--- src/rtl/instruction_fetch_unit.sv ---
// Fetch stage: drives PC to the instruction memory, buffers {PC, word} pairs in a small FIFO for decode.
// Optional macro FETCH_PERF_COUNT_EN adds saturating fetch/stall counters.
module instruction_fetch_unit #(
  parameter int unsigned                 DATA_WIDTH = 32,
  parameter logic [DATA_WIDTH-1:0]       RESET_PC   = 32'h0040_0000,
  parameter logic [DATA_WIDTH-1:0]       TEXT_BASE  = 32'h0040_0000,
  parameter int unsigned                 TEXT_DEPTH = 64,
  parameter int unsigned                 FIFO_DEPTH = 4
) (
  input  logic                  clk,
  input  logic                  reset,
  output logic [DATA_WIDTH-1:0] Address_o,
  input  logic [DATA_WIDTH-1:0] Instruction_i,
  input  logic                  Redirect_i,
  input  logic [DATA_WIDTH-1:0] Redirect_Target_i,
  output logic                  Instr_Valid_o,
  output logic [DATA_WIDTH-1:0] Instr_o,
  output logic [DATA_WIDTH-1:0] Instr_PC_o,
  input  logic                  Instr_Ready_i,
  output logic                  Fault_o,
  output logic [DATA_WIDTH-1:0] Fault_PC_o,
`ifdef FETCH_PERF_COUNT_EN
  output logic [31:0]           Fetch_Count_o,
  output logic [31:0]           Stall_Count_o,
`endif
  output logic                  o_dbg_state
);

  // Decode handshake: an entry leaves the head on a clock edge where
  // Instr_Valid_o && Instr_Ready_i, unless a redirect flushes that same edge.

  localparam int unsigned PTR_W = $clog2(FIFO_DEPTH);
  localparam int unsigned CNT_W = PTR_W + 1;
  localparam logic [DATA_WIDTH-1:0] TEXT_LAST = TEXT_BASE + DATA_WIDTH'(4 * TEXT_DEPTH - 4);

  typedef enum logic {
    ST_RUN   = 1'b0,
    ST_FAULT = 1'b1
  } state_t;

  state_t                r_state;
  state_t                w_state_next;
  logic [DATA_WIDTH-1:0] r_pc;
  logic [DATA_WIDTH-1:0] r_fault_pc;
  logic [DATA_WIDTH-1:0] r_buf_instr [FIFO_DEPTH];
  logic [DATA_WIDTH-1:0] r_buf_pc    [FIFO_DEPTH];
  logic [PTR_W-1:0]      r_wr_ptr;
  logic [PTR_W-1:0]      r_rd_ptr;
  logic [CNT_W-1:0]      r_count;

  logic w_in_range;
  logic w_full;
  logic w_empty;
  logic w_push;
  logic w_pop;
  logic w_fault_latch;
  logic w_stall;

  assign w_in_range = (r_pc[1:0] == 2'b00) && (r_pc >= TEXT_BASE) && (r_pc <= TEXT_LAST);
  assign w_full     = (r_count == CNT_W'(FIFO_DEPTH));
  assign w_empty    = (r_count == '0);
  assign w_pop      = !w_empty && Instr_Ready_i && !Redirect_i;
  assign w_stall    = (r_state == ST_RUN) && w_in_range && w_full;

  // The range check takes priority over the full check, so a bad PC faults even with a full buffer.
  always_comb begin
    w_state_next  = r_state;
    w_push        = 1'b0;
    w_fault_latch = 1'b0;
    if (Redirect_i) begin
      w_state_next = ST_RUN;
    end else if (r_state == ST_RUN) begin
      if (!w_in_range) begin
        w_state_next  = ST_FAULT;
        w_fault_latch = 1'b1;
      end else if (!w_full) begin
        w_push = 1'b1;
      end
    end
  end

  always_ff @(posedge clk) begin
    if (!reset) begin
      r_state    <= ST_RUN;
      r_pc       <= RESET_PC;
      r_fault_pc <= '0;
      r_wr_ptr   <= '0;
      r_rd_ptr   <= '0;
      r_count    <= '0;
      for (int i = 0; i < int'(FIFO_DEPTH); i++) begin
        r_buf_instr[i] <= '0;
        r_buf_pc[i]    <= '0;
      end
    end else begin
      r_state <= w_state_next;
      if (Redirect_i) begin
        r_pc     <= Redirect_Target_i;
        r_wr_ptr <= '0;
        r_rd_ptr <= '0;
        r_count  <= '0;
      end else begin
        if (w_push) begin
          r_buf_instr[r_wr_ptr] <= Instruction_i;
          r_buf_pc[r_wr_ptr]    <= r_pc;
          r_wr_ptr              <= r_wr_ptr + PTR_W'(1);
          r_pc                  <= r_pc + DATA_WIDTH'(4);
        end
        if (w_pop) begin
          r_rd_ptr <= r_rd_ptr + PTR_W'(1);
        end
        case ({w_push, w_pop})
          2'b10:   r_count <= r_count + CNT_W'(1);
          2'b01:   r_count <= r_count - CNT_W'(1);
          default: r_count <= r_count;
        endcase
        if (w_fault_latch) begin
          r_fault_pc <= r_pc;
        end
      end
    end
  end

`ifdef FETCH_PERF_COUNT_EN
  logic [31:0] r_fetch_count;
  logic [31:0] r_stall_count;

  // Counters survive redirects and stick at all-ones.
  always_ff @(posedge clk) begin
    if (!reset) begin
      r_fetch_count <= '0;
      r_stall_count <= '0;
    end else begin
      if (w_push && (r_fetch_count != 32'hFFFF_FFFF)) begin
        r_fetch_count <= r_fetch_count + 32'd1;
      end
      if (w_stall && (r_stall_count != 32'hFFFF_FFFF)) begin
        r_stall_count <= r_stall_count + 32'd1;
      end
    end
  end

  assign Fetch_Count_o = r_fetch_count;
  assign Stall_Count_o = r_stall_count;
`else
  logic w_unused_stall;
  assign w_unused_stall = w_stall;
`endif

  assign Address_o     = r_pc;
  assign Instr_Valid_o = !w_empty;
  assign Instr_o       = r_buf_instr[r_rd_ptr];
  assign Instr_PC_o    = r_buf_pc[r_rd_ptr];
  assign Fault_o       = (r_state == ST_FAULT);
  assign Fault_PC_o    = r_fault_pc;
  assign o_dbg_state   = r_state;

endmodule

--- config.mk ---
export PLATFORM = ihp-sg13g2
export DESIGN_NAME = instruction_fetch_unit
export DESIGN_NICKNAME = d
export VERILOG_FILES = /design/src/rtl/instruction_fetch_unit.sv
export SDC_FILE = /design/constraint.sdc
export NUM_CORES = 1
export LEC_CHECK = 0
export ABC_AREA = 1
export BUFFER_PORTS_ARGS = -buffer_cell sg13g2_buf_2
export CAP_MARGIN = 0
export CORE_MARGIN = 22
export CORE_UTILIZATION = 35
export CTS_BUF_LIST = sg13g2_buf_8
export DETAILED_ROUTE_END_ITERATION = 10
export PLACE_DENSITY = 0.52
export SYNTH_ARGS = -nofsm -noshare
export SYNTH_HDL_FRONTEND = slang
export SYNTH_SLANG_ARGS = --single-unit
--- constraint.sdc ---
create_clock -name clk -period 1.7 [get_ports clk]
set_clock_uncertainty 0.05 [all_clocks]
set_input_delay 0.17 -clock clk [delete_from_list [all_inputs] [get_ports clk]]
set_output_delay 0.17 -clock clk [all_outputs]
set_load 0.05 [all_outputs]
==> results of run 1 <==
[cell type report]
cell class | instances | area (um2) | share of cell area [%]
Clock inverter | 2 | 10.9 | 0.0432
Inverter | 202 | 1130 | 4.47
Tie cell | 255 | 1850 | 7.35
Multi-Input combinational cell | 772 | 6690 | 26.6
Clock buffer | 41 | 967 | 3.84
Sequential cell | 230 | 11300 | 44.8
Timing Repair Buffer | 347 | 3260 | 13.0
[per-layer routing]
metal   track usage [%]  wire length, um  part of all wire, %  vias up
Metal1                -                -                    -     5185
Metal2             17.1            23800                   52     4065
Metal3             12.7            21600                   47       70
Metal4           0.0373              382                 0.84        0
Metal5                0                0                    0        -
[path summary, 6_finish.rpt]
| path | from | endpoint | cells past startpoint |
|---|---|---|---|
| setup / recovery | flop | Instr_o[13] | 6 |
| hold / removal | Instruction_i[25] | r_buf_instr[1][25] | 3 |
| setup reg to reg | Address_o[28] | r_buf_instr[2][5] | 12 |
| hold reg to reg | Fault_PC_o[7] | Fault_PC_o[7] | 2 |
[stage by stage]
| step | TNS [ps] | worst slack, ps | hold WS (ps) | area (um2) |
|---|---|---|---|---|
| after floorplan | 0 | 175 | 219 | 22100 |
| after global placement | -529 | -60.2 | 227 | 23700 |
| after detailed placement | -1300 | -103 | 228 | 23700 |
| after CTS | 0 | 3.96 | 1.04 | 24800 |
| after global routing | -93.8 | -27.2 | 2.47 | 25200 |
| final | 0 | 122 | 28.8 | 25200 |
[worst max-delay path: cells and delay by family (launching register included)]
kind                   cells  cell delay, ps
buffers and inverters      4             670
AOI/OAI and AO/OA          2             230
DFF                        1             180
[report_power, final]
part | internal (W) | switching (W)
sequential | 0.00743 | 0.0000504
clock | 0.00178 | 0.00142
combinational | 0.000222 | 0.000515
[registers in the layout, summed over array words and instances (netlist names), named ones only]
register and count:
Address_o 32, Fault_PC_o 32, Fault_o 1, r_buf_instr 128, r_buf_pc 28, r_count 3, r_rd_ptr 2, r_wr_ptr 2
[kinds of logic after synthesis]
logic type,Yosys count
AO/OA/AOI/OAI,386
AND/OR/NAND/NOR,382
buffers and inverters,316
flip-flops,230
XOR/XNOR,4
other,2
[cells in the mapped netlist]
| master | count |
|---|---|
| sg13g2_nand2_1 | 252 |
| sg13g2_dfrbpq_1 | 230 |
| sg13g2_inv_1 | 197 |
| sg13g2_o21ai_1 | 190 |
| sg13g2_a21oi_1 | 126 |
| sg13g2_buf_1 | 79 |
| sg13g2_a22oi_1 | 67 |
| sg13g2_nor2_1 | 47 |
| sg13g2_nor2b_1 | 40 |
| sg13g2_buf_8 | 21 |
| sg13g2_nand3_1 | 15 |
| sg13g2_nor2_2 | 13 |
| sg13g2_buf_2 | 9 |
| sg13g2_nand2_2 | 7 |
| sg13g2_buf_4 | 5 |
| sg13g2_nor3_1 | 5 |
| sg13g2_a21o_1 | 3 |
| sg13g2_inv_4 | 3 |
| sg13g2_xnor2_1 | 3 |
| sg13g2_inv_2 | 2 |
| sg13g2_nand2b_1 | 1 |
| sg13g2_nor2b_2 | 1 |
| sg13g2_nor3_2 | 1 |
| sg13g2_tiehi | 1 |
| sg13g2_tielo | 1 |
| sg13g2_xor2_1 | 1 |
[repair_timing]
action | 4_1_cts | 5_1_grt
hold endpoints to repair | 14 | 4
setup endpoints to repair | 36 | 147
gates cloned | 0 | 0
pin swaps | 1 | 9
hold buffers | 10 | 4
gates resized for setup | 3 | 48
setup buffers | 2 | 21
==> results, run 1 <==
- The growth of design area from synthesis to finish is 24.1%.
- For the worst setup path, the data arrival time is 1360 ps.
- The tightest min-delay check is of the input port to flop type.
- The region available for standard cell placement spans 57300 um2.
- The largest family of logic cells by synthesized area is compound AO/OA/AOI/OAI gates.
- The count of filler cells inserted in the layout is 3634.
- The max-slew headroom at the worst pin is 90.1%.
- In this run the cell area of the synthesized design comes to 20300 um2.
- The final number of hold-violating endpoints is 0.
- The longest individual stage delay on the worst path is 190 ps.
- The congestion estimate from routability-driven global placement came to 0.545.
- The routed layout has 9320 vias.
- In this run the vertical extent of the chip is 285 um.
- The number of cells produced by synthesis is 1320.
- The pre-antenna-repair detailed-routing pass consisted of 5 iterations.
- Including well taps, the total number of placed cells is 1769.
- The first-pass GRT wire length is 69.3 mm.
- The simple logic cell fraction of the synthesized area is 14.6%.
- The number of warnings reported in the yosys synthesis log is 1.
- The count of endpoints failing setup in the final report is 0.
- Of the post-synthesis cell area, the dominant cell type holds 55.5%.
- The diode insertion count for antenna repair is 0.
- The library cell contributing the largest single delay on the critical path is sg13g2_buf_2.
- The final layout contains routed wiring with a total length of 45.7 mm.
- After the first detailed-routing iteration, the DRC count stood at 323.
- The highest attainable clock frequency is 634 MHz.
- The final cell utilization of the core is 44.0%.
- The number of antenna-violating nets in the routed design is 0.
- The clock slew seen by the registers of the worst setup and hold paths is 30 ps.
- For this floorplan the total number of well-tap instances is 0.
- The floorplan step defined a die boundary enclosing 81100 um2.
- Input and output buffers added on the ports amount to 173.
- For the finished layout, the period the worst path requires is 1580 ps.
- No sink is reached through more buffers than the 3 on the longest clock path.
- The sink count of the clock tree is 230.
- The number of flip-flops and latches in the synthesized netlist is 230.
- The synthesized-area fraction occupied by ao, oa, aoi and oai cells is 17.9%.
- The overall fraction of global-route tracks in use is 7.36%.
- The number of placement rows is 63.
- The dominant cell type by count on the critical path is sg13g2_buf_2.
- At the pin with the least slew margin, the transition time is 248 ps.
- The cell area power density is 454 nW/um2.
- The fraction of the cycle the final worst path needs is 92.8%.
- At the end of the flow, the number of nets in the layout was 1914.
- The die span in x is 285 um.
- The run finished with clean final reports.
- The count of H-tree levels built during CTS is 3.
- Leaving out fill and tap cells, the most frequent cells in the layout are sg13g2_nand2_1, sg13g2_tiehi, sg13g2_dfrbpq_1.
- The classification of the worst setup path is flop to output port.
- At the later pin of the worst-skew pair, clock insertion delay measures 290 ps.
- Sequential elements use 55.5% of the synthesized area.
- In this run, distinct cell masters in the synthesized netlist total 26.
- The type of origin of the critical path is a flop.
- The worst setup path is captured at an output port.
- Walking the worst path, the cells encountered are buf_2 -> buf_2 -> buf_1 -> a21oi_1 -> a22oi_1 -> buf_2.
- In the post-synthesis netlist, the biggest area contributors are sg13g2_dfrbpq_1, sg13g2_nand2_1, sg13g2_o21ai_1.
- After detailed routing, the number of vias per cell comes to 5.04.
- The cell sitting at the root of the clock tree is a sg13g2_buf_8.
- Summing the areas of all xor and xnor instances in the mapped netlist gives 0.286% of the synthesized area.
- Summing internal, switching and leakage power gives 0.0114 W.
- After global routing the overflow that remains totals 0.
- The largest net degree at the start of global routing is 9.
- The CTS tree is built.
- The post-synthesis area per instance is 15.4 um2.
- The effective utilization at floorplan is 35.4%.
- The number of standard cells in the layout, taps in and fillers out is 1849.
- Setup repair after global routing could not meet its margin everywhere.
- The final max-slew violation count was 0.
- In this run the worst path has a maximum fanout of 8.
- The total half-perimeter wirelength after legalization and detailed placement is 35.3 mm.
- The maximum ir drop on the vdd rail is 13300 uV.
- The post-route netlist has 17.0% of its cells at a drive strength greater than 1.
- The required time at the worst-slack endpoint is 1480 ps.
- The number of ports placed on the die boundary is 199.
- Across all register-to-register paths, the minimum setup slack is 150 ps.
- The initial antenna violation count came to 0.
- The average detailed-routed wire length per instance is 24.7 um.
- The number of buffers inserted during clock tree synthesis is 38.
- The via count of the first global-routing pass is 10100.
- The max-fanout violation count is 0.
- Leaving out fill and tap cells, the most frequent cell in the layout is sg13g2_nand2_1.
- After detailed routing, the number of remaining DRC violations is 0.
- The library cell with the largest summed area after synthesis is sg13g2_dfrbpq_1.
- The post-synthesis mux area share is 0%.
- The total of max-cap violations is 0.
- For this design the static power due to leakage is 2100 nW.
No activity file was read; power rests on OpenSTA's default activity.
==> inputs of run 2 (changes only) <==
Settings changed: ABC_AREA 1 to not set, CORE_UTILIZATION 35 to 40, PLACE_DENSITY 0.52 to 0.58.
==> run 2 against run 1 <==
Compared with the run above: cell area rose by 0.86%; clock power fell by 2%; utilization rose by 6.6 points; count of clock-buffer cells in the layout did not move; setup slack got worse by 17 ps; wire length fell by 8.4%; sequential cell count did not move; critical path depth rose by 3; die area fell by 11%; largest power group unchanged; highest routed layer is now Metal5.
==> results, run 2 <==
- The run finished with clean final reports.
- Setup violations remaining at the end of the flow were counted as 0.
- After the last flow step, the layout net total stands at 1695.
- The number of buffers inserted by port buffering is 173.
- The worst path needs 1600 ps of the cycle, external delays included.
- At the end of routability-driven placement, the weighted congestion stood at 0.555.
- For this run, the register share of the synthesized area comes to 55.5%.
- The routed design has 41.9 mm of wire.
- The maximum ir drop on the vdd rail is 7070 uV.
- The endpoint kind of the worst setup timing path is a flop.
- The number of buffers inserted during clock tree synthesis is 38.
- The leakage component of the power is 1680 nW.
- Cells fill 50.6% of the core in the end.
- The overall die area is 72600 um2.
- The commonest cells after synthesis are sg13g2_nand2_1, sg13g2_dfrbpq_1, sg13g2_o21ai_1.
- The total via count after detailed routing is 8479.
- Using the TritonRoute via totals, the vias-per-cell ratio works out to 5.21.
- The clock reaches the later pin of the worst-skew pair after 280 ps.
- The die is 269 um tall.
- The actual slew at the worst max-slew pin is 401 ps.
- The clock slew seen by the registers of the worst setup and hold paths is 30 ps.
- Yosys attributes the largest share of cell area to sg13g2_dfrbpq_1, sg13g2_nand2_1, sg13g2_mux4_1.
- Relative to the synthesized area, the layout overhead comes to 25.0%.
- The Metal4 wirelength from detailed routing is 325 um.
- The max-fanout violation count was 0.
- The total number of tap cells is 0.
- The sink count of the clock tree is 230.
- The wire-length estimate of the detail-placed layout is 33.3 mm.
- The class of the most critical hold timing path is input port to flop.
- The initialized floorplan defines 59 standard-cell rows.
- Leaving out fill and tap cells, the most frequent cells in the layout are sg13g2_nand2_1, sg13g2_dfrbpq_1, sg13g2_tiehi.
- The number of warnings reported in the yosys synthesis log is 1.
- The repair_antennas step left the layout with diodes totalling 0.
- The remaining routing DRC violations is 0.
- At the worst endpoint, the required time is 1810 ps.
- The ratio of cells with drive above 1 in the final layout is 17.5%.
- The number of ports placed on the die boundary is 199.
- The dominant cell by count in the synthesized netlist is sg13g2_nand2_1.
- The number of flip-flops and latches in the synthesized netlist is 230.
- Power spread over the standard cell area amounts to 444 nW/um2.
- CTS built an H-tree with a depth of 3.
- STA classifies the critical path startpoint as a flop.
- The core region is 50200 um2.
- After detailed routing, the average wire length per cell comes to 25.7 um.
- Counting the fill cells in the layout gives 2876.
- The via count of the first global-routing pass is 9196.
- Timing analysis after detailed placement gives a worst setup slack of -28.6 ps.
- The final number of hold-violating endpoints is 0.
- The most common cell after layout, fill and taps aside is sg13g2_nand2_1.
- The worst pin sits at a relative slew slack of 84.0%.
- For this block, wires on Metal2 add up to 22.3 mm.
- Among all flip-flop cells after synthesis, the most frequent one is sg13g2_dfrbpq_1.
- Wire segments on Metal3 add up to 19.2 mm in the final route.
- The DRC marker count from the first detailed-route iteration is 318.
- The top-area cell type share of the netlist area is 55.5%.
- The classification of the worst setup path is flop to flop.
- Counting along the longest clock path gives a buffer depth of 3.
- Entering global routing, the biggest net connects 9 pins.
- The register ranked first by flip-flop count is r_buf_instr.
- Summed over all layers, the global routing overflow is 0.
- The CTS tree is built.
- The first global-routing pass estimated 64.1 mm of wire.
- The register with the most flip-flops in the layout has 128 of them.
- Across all setup checks in the final design, the least slack found is 104 ps.
- The total of max-cap violations is 0.
- The clock root buffer is sg13g2_buf_8.
- Across every metal layer, demand over resource in global routing totals 7.57%.
- The number of antenna-violating nets in the routed design is 0.
- The mapped netlist covers 20300 um2.
- Averaged over all synthesized cells, the footprint is 18.3 um2.
- The number of different library cells in the post-synthesis netlist is 34.
- The highest attainable clock frequency is 627 MHz.
- The number of cells produced by synthesis is 1113.
- The initial antenna violation count is 0.
- The final max-slew violation count is 0.
- The number of iterations in the first detailed-routing pass is 4.
- The effective utilization at floorplan is 40.5%.
- The synthesized design spends more area on one cell type than any other, namely sg13g2_dfrbpq_1.
- The biggest fanout along the worst timing path is 8.
- The fraction of the cycle the final worst path needs is 93.9%.
- The signal arrival time at the worst endpoint is 1700 ps.
- The die span in x is 269 um.
==> run 2: cell types whose count changed after synthesis, moves of 28 or more <==
| cell | change |
|---|---|
| sg13g2_inv_1 | -152 |
| sg13g2_a21oi_1 | -86 |
| sg13g2_a22oi_1 | -62 |
| sg13g2_nand2_1 | +54 |
| sg13g2_mux4_1 | +39 |
| sg13g2_nor2_1 | -32 |
| sg13g2_nand2b_1 | +30 |
| sg13g2_nor2b_1 | -30 |
| sg13g2_and2_1 | +28 |
| sg13g2_o21ai_1 | -28 |
==> run 2: stage by stage <==
step	hold slack [ps]	instances	TNS, ps	power (W)	cell area (um2)
final	22.4	1629	0	0.0113	25400
after global routing	1.35	1629	-20.5	0.0116	25400
after CTS	0.565	1622	0	0.0113	25300
after detailed placement	235	1566	-69.5	0.00816	24000
after global placement	231	1566	-1.62	0.00815	24000
after floorplan	216	1366	0	0.00794	22200
==> run 2: cell type report <==
cell class,count,area (um2),share of cell area [%]
flip-flops and latches,230,11300,44.4
multi-input cells,715,7530,29.7
repair buffers,342,3530,13.9
tie cells,255,1850,7.29
clock buffers,41,967,3.81
inverters,45,245,0.964
clock inverters,1,7.26,0.0286
==> run 2: worst max-delay path: stages, from the launching register on <==
cell and delay, ps:
sg13g2_dfrbpq_1 220, sg13g2_nor4_2 170, sg13g2_nand4_1 150, sg13g2_buf_4 150
sg13g2_or3_1 180, sg13g2_nor4_2 150, sg13g2_buf_2 130, sg13g2_buf_8 90
sg13g2_buf_1 110, sg13g2_o21ai_1 70
==> run 2: metal layers <==
layer / vias up / part of all wire [%] / global-route usage [%]
Metal4: 2 / 0.78 / 0
Metal3: 62 / 46 / 12.8
Metal2: 3735 / 53 / 17.9
Metal5: - / 0.021 / 0
Metal1: 4680 / - / -
==> run 2: report_power, final <==
| part | total [W] | switching, W | internal [W] |
|---|---|---|---|
| Clock | 0.00315 | 0.00137 | 0.00178 |
| Combinational | 0.000681 | 0.000454 | 0.000227 |
| Sequential | 0.00744 | 0.0000392 | 0.00740 |
| Total | 0.0113 | 0.00187 | 0.00941 |
==> run 2: final timing paths <==
path               startpoint                 end  slack, ps  cells after the start
max reg2reg      Address_o[1]  r_buf_instr[1][26]        100                      9
min          Instruction_i[3]   r_buf_instr[3][3]         20                      3
max              Address_o[1]  r_buf_instr[1][26]        100                      9
min reg2reg    r_buf_pc[2][4]      r_buf_pc[2][4]        240                      2
==> run 2: repair_timing <==
item,4_1_cts,5_1_grt
endpoints found under the setup margin,23,120
hold buffers,14,6
gates cloned,0,0
setup buffers,0,1
endpoints found under the hold margin,14,6
pin swaps,0,3
resized for setup,2,6
==> run 2: kinds of logic (layout without fill, tap and decap cells) <==
logic type                count (synthesis)  in the layout  synth area share, %
AOI/OAI and AO/OA                       212            212                 9.62
buffers and inverters                   166            429                 7.56
DFF                                     230            230                 55.5
muxes                                    66             66                 9.73
other                                     2            255               0.0714
xor gates and xnor gates                  5              5                0.357
and+or+nand+nor                         432            432                 17.2
==> inputs of run 3 (changes only) <==
Settings changed: CORE_MARGIN 22 to not set, CORE_UTILIZATION 40 to 45, PLACE_DENSITY 0.58 to 0.65.
Clock period 1.7 ns to 1.6 ns, I/O delays scaled along.
==> run 3 against run 2 <==
Compared with the run above: sequential share of layout area about the same; utilization rose by 7.0 points; non-clock buffer count unchanged; cell area is essentially flat; largest power group unchanged.
==> results, run 3 (synthesis gave the netlist of run 2 again) <==
- Setup slack on the worst reg-to-reg path comes out at 110 ps.
- The clock slew seen by the registers of the worst setup and hold paths is 30 ps.
- The sink count of the clock tree is 230.
- Setup repair after global routing could not meet its margin everywhere.
- The final critical path time including I/O delays and setup is 1510 ps.
- The effective utilization at floorplan is 46.1%.
- The CTS tree is built.
- The repair_antennas step left the layout with diodes totalling 0.
- The final number of hold-violating endpoints is 0.
- The max-slew headroom at the worst pin is 87.1%.
- The max-fanout violation count is 0.
- The dominant cell type by count on the critical path is sg13g2_buf_2.
- The number of ports placed on the die boundary is 199.
- In this run the tool buffered the top-level ports with 173 buffer cells.
- The number of buffers inserted during clock tree synthesis is 38.
- The die covers 61200 um2.
- The detail route stage leaves a number of antenna-violating nets equal to 0.
- The longest individual stage delay on the worst path is 300 ps.
- In the routed design, unresolved DRC markers number 0.
- The final cell utilization of the core is 57.6%.
- The clock insertion delay at the later pin of the skew report is 270 ps.
- For this run, the total global-route usage over all layers was measured as 8.58%.
- The number of flip-flops in the largest register is 128.
- The count of filler cells inserted in the layout is 2379.
- The post-detailed-routing wire length is 40.1 mm.
- The via count of the first global-routing pass was 9177.
- The clock passes through at most 3 buffers.
- During tapcell insertion the tool placed 0 well taps.
- The worst-case IR drop observed on VDD is 11100 uV.
- For this design, the slowest cell found on the critical path is sg13g2_mux4_1.
- The most critical setup path has its endpoint at Instr_o[3].
- The cell family contributing the most delay on the critical path is buffers and inverters.
- The run finished with clean final reports.
- After the first detailed-routing iteration, the DRC count stood at 361.
- The highest attainable clock frequency is 662 MHz.
- The number of standard cells in the layout, taps in and fillers out is 1630.
- The first global-routing pass estimated 62.4 mm of wire.
- The net count reported at finish is 1695.
- The final max-slew violation count was 0.
- The leakage component of the power is 1300 nW.
- Walking the worst path, the cells encountered are buf_4 -> buf_2 -> mux4_1 -> buf_2.
- The growth of design area from synthesis to finish is 25.0%.
- The worst setup path is of the flop to output port kind.
- The critical path crosses 4 cells after its start point.
- The register ranked first by flip-flop count is r_buf_instr.
- The first detailed-routing pass took 4 iterations.
- From bottom edge to top edge, the die measures 247 um.
- The count of endpoints failing setup in the final report is 0.
- For this design the ratio of total power to cell area is 472 nW/um2.
- The terminus of the critical flop-to-flop path is Fault_PC_o[27].
- The fraction of the cycle the final worst path needs is 94.3%.
- The total overflow left after global routing is 0.
- The worst hold path belongs to the class input port to flop.
- The ratio of cells with drive above 1 in the final layout is 18.2%.
- The worst setup path is captured at an output port.
- At the worst endpoint, the arrival time is 1300 ps.
- The biggest fanout along the worst timing path is 8.
- The number of placement rows is 55.
- Routability-driven placement finished with a final weighted congestion of 0.552.
- The Metal2 capacity usage during global routing is 20.6%.
- The total via count after detailed routing is 8536.
- Global routing consumed, on the Metal4 layer, 0% of the routing resources.
- Leaving out fill and tap cells, the most frequent cell in the layout is sg13g2_nand2_1.
- Leaving out fill and tap cells, the most frequent cells in the layout are sg13g2_nand2_1, sg13g2_tiehi, sg13g2_dfrbpq_1.
- The startpoint identified for the worst register-to-register timing path is Address_o[12].
- The depth of the most critical reg-to-reg path is 8.
- The tree is rooted in a sg13g2_buf_8.
- The routing usage on Metal3 is 14.4%.
- The actual slew at the worst max-slew pin is 323 ps.
- The type of origin of the critical path is a flop.
- The buffer and inverter count on the worst path is 3.
- Dividing the detail-routed wire length by the instance count gives 24.6 um.
- The die is 247 um wide.
- The total half-perimeter wirelength after legalization and detailed placement is 31.3 mm.
- The required time at the worst-slack endpoint is 1390 ps.
- The initial antenna violation count came to 0.
- The total of max-cap violations is 0.
- The vias per cell is 5.24.
- The layer flagged by global routing as most heavily used is Metal2.
- The standard cell core area is 44100 um2.
- Entering global routing, the biggest net connects 9 pins.
- Including well taps, the total number of placed cells is 1561.
- The count of H-tree levels built during CTS is 3.
run 3: cell count changes in the layout (fill, tap and decap cells not counted), moves of 2 or more:
cell	previous run	this run
sg13g2_buf_1	91	78
sg13g2_dlygate4sd3_1	20	23
sg13g2_buf_8	68	60
sg13g2_buf_4	10	20
sg13g2_inv_1	45	47
sg13g2_buf_2	194	202
run 3: tightest hold or removal path: stages:
cell            delay, ps
sg13g2_buf_2           80
sg13g2_nand2_1         40
sg13g2_o21ai_1         40
run 3: what timing repair did:
action / 4_1_cts / 5_1_grt
hold endpoints to repair: 20 / 3
setup buffers: 0 / 3
setup endpoints to repair: 0 / 151
hold buffers: 20 / 3
resized for setup: 0 / 20
run 3: cell type report:
class                   count  area [um2]  share of cell area, %
tie cells                 255        1850                   7.29
clock buffers              41         967                   3.81
repair buffers            342        3510                   13.8
flip-flops and latches    230       11300                   44.4
inverters                  45         245                  0.965
clock inverters             2        10.9                 0.0429
multi-input cells         715        7540                   29.7
run 3: per-layer routing:
metal   wire length, um  up-vias
Metal4              404        2
Metal5                6        -
Metal2            21400     3777
Metal3            18300       81
Metal1                -     4676
run 3: how the worst min path moves through the flow:
| stage | startpoint | end | slack, ps | cells past startpoint |
|---|---|---|---|---|
| after floorplan | Instruction_i[0] | r_buf_instr[0][0] | 210 | 2 |
| after global placement | r_buf_instr[2][27] | r_buf_instr[2][27] | 230 | 2 |
| after detailed placement | r_buf_instr[2][26] | r_buf_instr[2][26] | 230 | 2 |
| after CTS | Instruction_i[9] | r_buf_instr[3][9] | 0.7 | 3 |
| after global routing | Redirect_Target_i[23] | Address_o[23] | 1 | 3 |
| final | Instruction_i[9] | r_buf_instr[3][9] | 30 | 3 |
run 3: metrics by stage:
| step | TNS, ps | instance area, um2 | power [W] | worst slack, ps | hold WS [ps] |
|---|---|---|---|---|---|
| 2_1_floorplan | 0 | 22200 | 0.00843 | 116 | 206 |
| 3_3_place_gp | 0 | 23900 | 0.00866 | 75.2 | 230 |
| 3_5_place_dp | 0 | 23900 | 0.00867 | 30.9 | 235 |
| 4_1_cts | 0 | 25200 | 0.0120 | 12.1 | 0.745 |
| 5_1_grt | -40.9 | 25400 | 0.0123 | -10.0 | 0.972 |
| 6_report | 0 | 25400 | 0.0120 | 90.5 | 25.1 |
run 3: where the power goes:
part / internal, W / total, W / switching (W)
logic: 0.000258 / 0.000740 / 0.000482
clock network: 0.00189 / 0.00334 / 0.00144
registers: 0.00786 / 0.00790 / 0.0000406
total: 0.0100 / 0.0120 / 0.00197
